`config.mk`:
```
export PLATFORM = ihp-sg13g2
export DESIGN_NAME = counter_sequencer
export DESIGN_NICKNAME = d
export VERILOG_FILES = /design/src/rtl/counter_sequencer.sv
export SDC_FILE = /design/constraint.sdc
export NUM_CORES = 1
export LEC_CHECK = 0
export BUFFER_PORTS_ARGS = -buffer_cell sg13g2_buf_1
export CORE_ASPECT_RATIO = 1.5
export CORE_MARGIN = 17
export CORE_UTILIZATION = 39
export CTS_CLUSTER_SIZE = 5
export DETAILED_ROUTE_END_ITERATION = 12
export PLACE_DENSITY = 0.64
export SLEW_MARGIN = 20
export SYNTH_ARGS = -nofsm -noshare
export SYNTH_HDL_FRONTEND = slang
export SYNTH_SLANG_ARGS = --single-unit
```
`constraint.sdc`:
```
create_clock -name clk -period 4.9 [get_ports clk]
set_input_delay 1.47 -clock clk [delete_from_list [all_inputs] [get_ports clk]]
set_output_delay 1.47 -clock clk [all_outputs]
set_load 0.01 [all_outputs]
```
`src/rtl/counter_sequencer.sv`:
```
// counter_sequencer: command-side initiator for the counter bank.
// Accepts a (select, stopcount) command, pulses the bank's start, waits for the
// selected counter's status bit (bounded by TIMEOUT cycles), captures the bank
// count and returns it as a response.
//
// Handshakes: a transfer happens on a rising edge where valid and ready are both
// high; a producer holding valid keeps its payload stable until that edge, and
// ready/valid driven by this block depend only on registered state.
module counter_sequencer #(
  parameter int unsigned SUB_NUMBER = 2,
  parameter int unsigned TIMEOUT    = 1024
) (
  input  logic                  clk,
  input  logic                  reset,
  input  logic                  cmd_valid,
  output logic                  cmd_ready,
  input  logic [31:0]           cmd_select,
  input  logic [31:0]           cmd_stopcount,
  output logic                  rsp_valid,
  input  logic                  rsp_ready,
  output logic [31:0]           rsp_data,
  output logic                  rsp_timeout,
  output logic                  rsp_error,
  output logic                  ctr_start,
  output logic [31:0]           ctr_select,
  output logic [31:0]           ctr_stopcount,
  input  logic [SUB_NUMBER-1:0] ctr_status,
  input  logic [31:0]           ctr_count,
  output logic                  busy,
  output logic [1:0]            dbg_state
);

  typedef enum logic [1:0] {
    S_IDLE = 2'd0,
    S_ARM  = 2'd1,
    S_WAIT = 2'd2,
    S_RESP = 2'd3
  } state_t;

  localparam int          SUB_N        = int'(SUB_NUMBER);
  localparam logic [31:0] SUB_MAX      = 32'(SUB_NUMBER);
  localparam logic [31:0] TIMEOUT_LAST = 32'(TIMEOUT - 1);

  state_t      state_q;
  logic        cmd_ready_q;
  logic        rsp_valid_q;
  logic [31:0] rsp_data_q;
  logic        rsp_timeout_q;
  logic        rsp_error_q;
  logic        ctr_start_q;
  logic [31:0] ctr_select_q;
  logic [31:0] ctr_stopcount_q;
  logic        busy_q;
  logic [31:0] wait_cnt_q;
  logic [31:0] wait_cnt_d;
  logic        sel_legal;
  logic        status_hit;

  assign cmd_ready     = cmd_ready_q;
  assign rsp_valid     = rsp_valid_q;
  assign rsp_data      = rsp_data_q;
  assign rsp_timeout   = rsp_timeout_q;
  assign rsp_error     = rsp_error_q;
  assign ctr_start     = ctr_start_q;
  assign ctr_select    = ctr_select_q;
  assign ctr_stopcount = ctr_stopcount_q;
  assign busy          = busy_q;
  assign dbg_state     = state_q;

  // Select is 1-based; 0 and anything above the bank size are rejected.
  always_comb begin
    sel_legal = (cmd_select != 32'd0) && (cmd_select <= SUB_MAX);
  end

  // Status bit of the counter currently driven on ctr_select (bit k = counter k+1).
  always_comb begin
    status_hit = 1'b0;
    for (int k = 0; k < SUB_N; k++) begin
      if (ctr_select_q == 32'(k + 1)) begin
        status_hit = ctr_status[k];
      end
    end
  end

  // Saturating increment so a huge TIMEOUT can never be skipped by wrap-around.
  always_comb begin
    wait_cnt_d = (wait_cnt_q == 32'hFFFF_FFFF) ? wait_cnt_q : wait_cnt_q + 32'd1;
  end

  // Sequencer FSM; every output is a register written here.
  always_ff @(posedge clk or posedge reset) begin
    if (reset) begin
      state_q         <= S_IDLE;
      cmd_ready_q     <= 1'b0;
      rsp_valid_q     <= 1'b0;
      rsp_data_q      <= 32'd0;
      rsp_timeout_q   <= 1'b0;
      rsp_error_q     <= 1'b0;
      ctr_start_q     <= 1'b0;
      ctr_select_q    <= 32'd0;
      ctr_stopcount_q <= 32'd0;
      busy_q          <= 1'b0;
      wait_cnt_q      <= 32'd0;
    end else begin
      case (state_q)
        S_IDLE: begin
          cmd_ready_q <= 1'b1;
          if (cmd_valid && cmd_ready_q) begin
            cmd_ready_q     <= 1'b0;
            busy_q          <= 1'b1;
            ctr_select_q    <= cmd_select;
            ctr_stopcount_q <= cmd_stopcount;
            if (sel_legal) begin
              ctr_start_q <= 1'b1;
              state_q     <= S_ARM;
            end else begin
              // Illegal select: answer straight away, never start the bank.
              rsp_valid_q   <= 1'b1;
              rsp_error_q   <= 1'b1;
              rsp_timeout_q <= 1'b0;
              rsp_data_q    <= 32'd0;
              state_q       <= S_RESP;
            end
          end
        end
        S_ARM: begin
          ctr_start_q <= 1'b0;
          wait_cnt_q  <= 32'd0;
          state_q     <= S_WAIT;
        end
        S_WAIT: begin
          // Status has priority over an expiring wait in the same cycle.
          if (status_hit) begin
            rsp_data_q    <= ctr_count;
            rsp_timeout_q <= 1'b0;
            rsp_valid_q   <= 1'b1;
            state_q       <= S_RESP;
          end else if (wait_cnt_q == TIMEOUT_LAST) begin
            rsp_data_q    <= ctr_count;
            rsp_timeout_q <= 1'b1;
            rsp_valid_q   <= 1'b1;
            state_q       <= S_RESP;
          end else begin
            wait_cnt_q <= wait_cnt_d;
          end
        end
        S_RESP: begin
          // rsp_data keeps its value after the handshake; flags are cleared.
          if (rsp_ready) begin
            rsp_valid_q     <= 1'b0;
            rsp_error_q     <= 1'b0;
            rsp_timeout_q   <= 1'b0;
            ctr_select_q    <= 32'd0;
            ctr_stopcount_q <= 32'd0;
            busy_q          <= 1'b0;
            cmd_ready_q     <= 1'b1;
            state_q         <= S_IDLE;
          end
        end
        default: begin
          state_q <= S_IDLE;
        end
      endcase
    end
  end

endmodule
```
==> results of run 1 <==
[worst paths after layout]
kind                                     start                end  slack, ns  cells past startpoint
worst max-delay path                 cmd_valid     ctr_select[20]       2.25                     10
worst min-delay path               rsp_data[9]        rsp_data[9]       0.29                      2
worst max register to register  wait_cnt_q[12]     wait_cnt_q[15]       2.88                      9
worst min register to register     rsp_data[9]        rsp_data[9]       0.29                      2
max in group asynchronous                reset   ctr_stopcount[3]       2.55                      6
min in group asynchronous                reset  ctr_stopcount[19]       1.42                      2
[kinds of logic (layout without fill, tap and decap cells)]
family,Yosys count,in the layout,synth area share
simple gates,263,263,0.205
mux,2,2,0.00294
buf+inv,171,451,0.124
flops,136,136,0.541
compound gates,152,152,0.125
xor+xnor,2,2,0.00236
[power by group through the flow]
stage / sequential (mW) / combinational, mW / clock [mW]
floorplan: 2.12 / 0.730 / 0
global placement: 2.12 / 0.897 / 0
detailed placement: 2.12 / 0.909 / 0
CTS: 2.12 / 0.908 / 1.39
global route: 2.14 / 1.01 / 1.44
finish: 2.11 / 0.901 / 1.38
[cells in the final DEF, fill, tap and decap left out, types with 16 or more instances in the layout]
cell      count
o21ai_1      61
nand2_1      56
nor4_1       21
inv_1       117
nand4_1      26
buf_1       284
nor2_1       16
dfrbpq_1    136
buf_16       16
nand3_1      57
buf_8        33
nor2b_1      22
a22oi_1      69
[per-layer routing]
| metal | vias up | track usage | wire (um) |
|---|---|---|---|
| Metal1 | 3153 | - | - |
| Metal4 | 0 | 0.00335 | 1030 |
| Metal5 | - | 0 | 0 |
| Metal3 | 136 | 0.126 | 11700 |
| Metal2 | 2736 | 0.211 | 14800 |
[cell type report]
| cell class | instances | share of cell area |
|---|---|---|
| inverters | 110 | 0.0400 |
| multi-input cells | 419 | 0.275 |
| flip-flops and latches | 136 | 0.444 |
| clock buffers | 49 | 0.100 |
| clock inverters | 8 | 0.00290 |
| repair buffers | 284 | 0.137 |
[metrics by stage]
step / setup slack, ns / std cells / area (sq um)
after floorplan: 0.900 / 726 / 12300
after CTS: 2.28 / 1006 / 15000
after global placement: 1.95 / 949 / 13500
final: 2.25 / 1006 / 15000
after detailed placement: 1.92 / 949 / 13500
after global routing: 2.13 / 1006 / 15000
[sequential cells by signal, indices dropped and copies added, names as in the netlist, 2 cells and up]
register and flops:
ctr_select 32, ctr_stopcount 32, dbg_state 2, rsp_data 32
wait_cnt_q 32
[worst reg2reg max path, stage delays in order (launching register included)]
cell and delay [ns]:
dfrbpq_1 0.25, nand4_1 0.34, nor4_2 0.24, nand4_1 0.19
nand4_1 0.15, buf_1 0.16, buf_1 0.17, buf_1 0.17
and3_1 0.15, or3_1 0.07
==> flow_summary.yaml, run 1 <==
synth:
  yosysSeqAreaShare: 0.541
  synth_top_area_frac: 0.541
  synth_area_leaders: "dfrbpq_1, a22oi_1, inv_1"
  netlist_top_cells_count: "dfrbpq_1, inv_1, a22oi_1"
  synth_seq_cells: 136
  synthCells: 726
  synth_area_leader_cell: "dfrbpq_1"
  synth_area_per_cell_sq_um: 17.0
  yosysWarnings: 1
  synth_nets: 828
  synth.most_common_cell: "dfrbpq_1"
  synth_ff_type: "dfrbpq_1"
  syn_area_sq_um: 12300
  ys_types: 36
finish:
  fin_util: 0.482
  diodes: 0
  drive_gt1_frac: 0.0596
  fin_nets: 1102
  area_growth_pct: 21.7
  fillers: 1815
  regArea_sq_um: 6660
  multiInputGateArea_sq_um: 4130
power_and_ir_drop:
  p_comb_frac: 0.205
  power_mw: 4.39
  clkPwrFrac: 0.313
  peakVddDrop_mv: 4.38
  leakage_nw: 1090
  p_per_area_nw_per_um2: 292
  switching_power_mw: 1.14
  swShare: 0.260
  p_seq_frac: 0.481
  intPower_mw: 3.25
clocking:
  cts-root-buf: "buf_8"
  cts_tree: "built"
  cts.clk_slew.worst_paths_ns: 0.02
  clk_path_buf_depth: 3
  cts_buffers: 49
  insertion_delay_ns: 0.36
  postCtsSetupBuffers: 0
  cts_resized: 0
  clock-sinks: 136
  holdBufCountCts: 0
  htreeDepth: 5
critical_path:
  max_stage_delay_ns: 0.28
  crit_fanout: 8
  path_common_cell: "buf_1"
  required_ns: 5.14
  slowest_stage: "nor3_1"
  setup.worst_path.class: "input port to flip-flop"
  cp-start-kind: "input port"
  arrival_ns: 2.89
  endpoint_kind: "flip-flop"
  path_delay_family: "buffers and inverters"
  crit_buf_inv: 6
  crit_chain: "buf_1 > nand2_1 > nor3_1 > nor2b_1 > buf_1 > buf_1 > buf_1 > buf_1 > a22oi_1 > inv_1"
die:
  design.die.area_sq_um: 45100
  tap_cells: 0
  die_h_um: 252
  dieWidth_um: 179
  core_area_sq_um: 31100
  rows: 57
  initial_core_util: 0.396
  io_pins: 206
status:
  status: "complete, but fails checks"
  violations: "max-fanout violations"
detailed_routing:
  wire_per_inst_um: 27.4
  drt_wl_total_um: 27600
  drt_first_pass_iters: 4
  drtIter0Drc: 281
  vias: 6025
  drc: 0
  ant_nets: 0
  via_per_inst: 5.99
timing:
  hold_violations: 0
  period_needed_ns: 2.65
  worst_pin_slew_ns: 0.396
  fin_hold_ws_ns: 0.292
  grt_setup_unrepaired: "no"
  fmax_mhz: 378
  max-slew-margin-rel: 0.842
  fanout_violations: 1
  min_period_over_period: 0.540
  slew_violations: 0
  skew_ns: 0.00928
  finalSetupTns_ns: 0
  setup_viol: 0
run:
  max_cap_viol_count: 0
placement:
  dp_hpwl_um: 22100
  port_buffers: 205
  gp_congestion: 0.597
global_route:
  overflow: 0
  grt_antenna_before_repair: 0
  track_usage: 0.0828
  grt_max_degree: 17
  grt_pass1_vias: 6299
  grt_pass1_wl_um: 42900
hold_path:
  worstHoldPathType: "flip-flop to flip-flop"
(Power assumes the default switching activity.)
==> run 2, diff against run 1 <==
Settings changed: ABC_AREA from default to 1, PLACE_DENSITY 0.64 to 0.65.
Clock period 4.9 ns to 2.5 ns, I/O delays scaled along.
==> flow_summary.yaml, run 2 <==
finish:
  fin_nets: 1195
  diodes: 0
  layout.cells.most_common: "buf_1"
  layout_common_cells: "buf_1, inv_1, nand2_1"
  area_growth_pct: 36.1
  drive_gt1_frac: 0.113
  final_cell_count_no_fill: 1099
die:
  dieWidth_um: 174
  initial_core_util: 0.396
  tap_cells: 0
  io_pins: 206
  rows: 55
  die_h_um: 244
  core_area_sq_um: 28900
  design.die.area_sq_um: 42400
critical_path:
  setup.worst_path.class: "flip-flop to flip-flop"
  arrival_ns: 2.78
  path_delay_family: "simple AND/OR/NAND/NOR gates"
  endpoint_kind: "flip-flop"
  crit_chain: "nand2_2 > nor3_2 > nand4_1 > nor3_2 > nand4_1 > nor3_2 > nand4_1 > nor3_2 > nand4_1 > nor3_2 > nand4_1 > buf_2 > nor3_2 > nand4_1 > nand2_2 > nand2_2 > buf_8 > buf_16 > nand2_2 > nand2_2"
  cp-start-kind: "flip-flop"
  max_stage_delay_ns: 0.19
  slowest_stage: "dfrbpq_1"
  crit_buf_inv: 3
  crit_fanout: 8
  rrSetupSlack_ns: -0.04
  required_ns: 2.74
detailed_routing:
  vias: 6052
  ant_nets: 0
  drtIter0Drc: 285
  via_per_inst: 5.51
  wire_per_inst_um: 24.5
  drt_wl_total_um: 26900
  drc: 0
  drt_first_pass_iters: 4
synth:
  synth_area_leader_cell: "dfrbpq_1"
  synth_area_leaders: "dfrbpq_1, nand2_1, o21ai_1"
  ys_types: 21
  synth_seq_cells: 136
  yosysSeqAreaShare: 0.582
  synth_ff_type: "dfrbpq_1"
  synthXorXnorAreaFrac: 0.00253
  synthCells: 753
  synth-simple-area-share: 0.242
  syn_area_sq_um: 11500
  synth_top_area_frac: 0.582
  synth_compound_area_frac: 0.0875
  netlist_top_cells_count: "nand2_1, dfrbpq_1, inv_1"
  synth_area_per_cell_sq_um: 15.2
  synth_nets: 855
  synth.most_common_cell: "nand2_1"
  yosysWarnings: 1
  synth_mux_area_frac: 0.00158
  synth_comb_area_leader: "simple AND/OR/NAND/NOR gates"
global_route:
  grt_pass1_wl_um: 41400
  grt_max_degree: 17
  overflow: 0
  grt_pass1_vias: 6141
  grt_antenna_before_repair: 0
  track_usage: 0.0850
timing:
  hold_violations: 0
  fmax_mhz: 394
  skew_ns: 0.0130
  grt_setup_unrepaired: "yes"
  max-slew-margin-rel: 0.858
  min_period_over_period: 1.02
  fanout_violations: 1
  setup_viol: 31
  slew_violations: 0
  finalSetupTns_ns: -0.815
  worst_pin_slew_ns: 0.356
  fin_ws_ns: -0.0382
  period_needed_ns: 2.54
clocking:
  insertion_delay_ns: 0.36
  clk_path_buf_depth: 3
  htreeDepth: 5
  cts_tree: "built"
  holdBufCountCts: 0
  cts-root-buf: "buf_8"
  clock-sinks: 136
  cts_buffers: 49
  cts.clk_slew.worst_paths_ns: 0.03
power_and_ir_drop:
  peakVddDrop_mv: 9.69
  p_per_area_nw_per_um2: 367
  leakage_nw: 930
placement:
  pre_cts_slack_ns: -0.0273
  dp.cells: 1024
  dp_hpwl_um: 21500
  gp_congestion: 0.579
  port_buffers: 205
hold_path:
  worstHoldPathType: "flip-flop to flip-flop"
status:
  violations: "max-fanout violations, negative setup slack"
  status: "complete, but fails checks"
run:
  max_cap_viol_count: 0
run 2: cell types whose count changed after synthesis, sizes merged, moves of 24 or more:
cell   delta
inv      +24
buf      -29
nand2   +127
a22oi    -69
nor2     +28
nor3     +25
o21ai    +39
run 2: worst min-delay path, stage by stage (launching register included):
cell and delay [ns]:
dfrbpq_1 0.17, nand2_1 0.04, o21ai_1 0.04
run 2: cells by family after synthesis:
family	count (synthesis)
and+or+nand+nor	338
buffers and inverters	166
DFF	136
AOI/OAI and AO/OA	110
xor gates and xnor gates	2
muxes	1
run 2: metrics by stage:
stage	util	total power, mW	instance area (sq um)	hold WS [ns]
after global routing	0.539	5.87	15600	0.295
final	0.539	5.72	15600	0.284
after floorplan	-	3.01	11500	0.287
after CTS	0.528	5.75	15300	0.285
after global placement	0.469	3.07	13600	0.271
after detailed placement	0.469	3.07	13600	0.275
run 2: worst paths after layout:
check	start	end	cells past startpoint
max reg2reg	wait_cnt_q[1]	wait_cnt_q[2]	20
max	wait_cnt_q[1]	wait_cnt_q[2]	20
min reg2reg	ctr_stopcount[20]	ctr_stopcount[20]	2
min	ctr_stopcount[20]	ctr_stopcount[20]	2
max in group asynchronous	reset	wait_cnt_q[9]	4
min in group asynchronous	reset	rsp_data[11]	2
run 2: layout make-up:
| class | count | area [sq um] |
|---|---|---|
| repair buffers | 321 | 2670 |
| flip-flops and latches | 136 | 6660 |
| clock buffers | 49 | 1500 |
| clock inverters | 8 | 43.5 |
| inverters | 134 | 731 |
| fillers | 1633 | 13400 |
| multi-input cells | 451 | 3980 |
run 2: metal layers:
metal   global-route usage  routed length [um]  up-vias
Metal4             0.00163                 901        0
Metal2               0.228               14800     2721
Metal5                   0                   0        -
Metal1                   -                   -     3193
Metal3               0.124               11100      138
run 2: timing repair:
| item | in CTS | in global routing |
|---|---|---|
| endpoints found under the setup margin | 32 | 33 |
| hold endpoints to repair | 0 | 0 |
| setup buffers | 17 | 1 |
| pin swaps | 1 | 2 |
| gates resized for setup | 4 | 52 |
run 2: where the power goes:
group,internal [mW],switching (mW)
sequential,2.94,0.00217
clock,1.90,0.777
combinational,0.0392,0.0651
total,4.88,0.844
==> run 3, diff against run 2 <==
Settings changed: CORE_UTILIZATION 39 to 52, CTS_BUF_LIST from default to sg13g2_buf_8 sg13g2_buf_16, PLACE_DENSITY 0.65 to 0.82.
==> flow_summary.yaml, run 3 (synthesized netlist as in run 2, its figures left out) <==
status:
  status: "complete, but fails checks"
  violations: "max-fanout violations, negative setup slack"
clocking:
  cts_buffers: 49
  insertion_delay_ns: 0.37
  clk_path_buf_depth: 3
  cts-root-buf: "buf_8"
  htreeDepth: 5
  cts.clk_slew.worst_paths_ns: 0.03
  clock-sinks: 136
  cts_tree: "built"
die:
  io_pins: 206
  initial_core_util: 0.535
  dieWidth_um: 155
  design.die.area_sq_um: 33500
  die_h_um: 216
  core_area_sq_um: 21400
  tap_cells: 0
  rows: 47
timing:
  period_needed_ns: 2.55
  worst_pin_slew_ns: 0.279
  max-slew-margin-rel: 0.889
  finalSetupTns_ns: -0.812
  grt_setup_unrepaired: "yes"
  min_period_over_period: 1.02
  hold_violations: 0
  fmax_mhz: 392
  slew_violations: 0
  fanout_violations: 1
  fin_ws_ns: -0.0523
  skew_ns: 0.0104
  setup_viol: 31
finish:
  diodes: 0
  layout_common_cells: "buf_1, nand2_1, inv_1"
  fin_nets: 1169
  drive_gt1_frac: 0.0820
  layout.cells.most_common: "buf_1"
  area_growth_pct: 31.5
critical_path:
  cp-start-kind: "flip-flop"
  arrival_ns: 2.80
  reg2regPathDepth: 19
  required_ns: 2.75
  reg2reg_from: "wait_cnt_q[1]"
  endpoint_kind: "flip-flop"
  setup.worst_path.class: "flip-flop to flip-flop"
  crit_fanout: 8
  r2r_end: "wait_cnt_q[27]"
  rrSetupSlack_ns: -0.05
placement:
  dp_hpwl_um: 20800
  gp_congestion: 0.594
  pre_cts_slack_ns: 0.0852
  port_buffers: 205
detailed_routing:
  drt-metal2-wl_um: 15200
  drtIter0Drc: 487
  metal4_length_um: 1310
  routed.top_layer: "Metal5"
  drt_first_pass_iters: 5
  wire_per_inst_um: 25.0
  via_per_inst: 5.69
  drt_wl_total_um: 26900
  metal3RoutedLength_um: 10400
  drc: 0
  ant_nets: 0
  vias: 6106
hold_path:
  worstHoldPathType: "flip-flop to flip-flop"
  hp-start: "ctr_stopcount[29]"
  holdPathEnd: "ctr_stopcount[29]"
  holdPathStages: 2
power_and_ir_drop:
  leakage_nw: 504
  p_per_area_nw_per_um2: 380
  peakVddDrop_mv: 6.69
global_route:
  grt_max_degree: 17
  grt_antenna_before_repair: 0
  grt_pass1_vias: 5913
  grt_pass1_wl_um: 40800
  track_usage: 0.108
  overflow: 0
run:
  max_cap_viol_count: 0
==> run 3: cell type report <==
class,instances,area [sq um]
Inverter,134,733
Fill cell,972,6340
Multi-Input combinational cell,451,3860
Clock buffer,49,1500
Timing Repair Buffer,295,2260
Sequential cell,136,6670
Clock inverter,8,43.5
==> run 3: timing repair <==
item / in CTS / in global routing
hold buffers: 0 / 0
setup buffers: 0 / 5
resized for setup: 0 / 14
setup endpoints to repair: 0 / 32
==> run 3: critical path, cell delays in order (launching register included) <==
cell,delay (ns)
dfrbpq_1,0.19
nand2_2,0.07
nor3_2,0.11
nand4_1,0.18
nor3_2,0.12
nand4_1,0.16
nor3_2,0.11
nand4_1,0.18
nor3_2,0.11
nand4_1,0.17
nor3_2,0.12
nand4_1,0.18
nor3_2,0.12
nand4_1,0.15
nand2_2,0.09
buf_2,0.10
buf_8,0.07
buf_8,0.07
nand3_1,0.08
nand2_1,0.05
==> run 3: worst max-delay path by stage <==
stage                        startpoint             end  slack (ns)  cells after the start
after detailed placement  wait_cnt_q[2]  wait_cnt_q[31]        0.09                     17
after global placement    ctr_status[0]    rsp_data[10]        0.16                     15
final                     wait_cnt_q[1]  wait_cnt_q[27]       -0.05                     19
after global routing      wait_cnt_q[1]  wait_cnt_q[13]       -0.28                     19
after CTS                 wait_cnt_q[2]   wait_cnt_q[3]        0.04                     18
after floorplan           wait_cnt_q[0]  wait_cnt_q[29]        -0.1                     18
==> run 3: metal layers <==
layer | GRT usage | vias to the layer above
Metal1 | - | 3143
Metal2 | 0.302 | 2745
Metal3 | 0.147 | 216
Metal4 | 0.00191 | 2
Metal5 | 0 | -
==> run 3: per-stage QoR <==
step	instance area (sq um)	total power, mW	util	hold slack, ns	std cells
finish	15100	5.73	0.704	0.282	1073
global route	15100	5.87	0.704	0.300	1073
CTS	15000	5.74	0.699	0.288	1068
detailed placement	13400	3.07	0.626	0.280	1011
global placement	13400	3.06	0.626	0.272	1011
floorplan	11500	3.01	-	0.287	753
==> run 3: report_power, final <==
| part | switching [mW] | internal (mW) |
|---|---|---|
| registers | 0.00206 | 2.94 |
| logic | 0.0666 | 0.0397 |
| clock network | 0.782 | 1.90 |
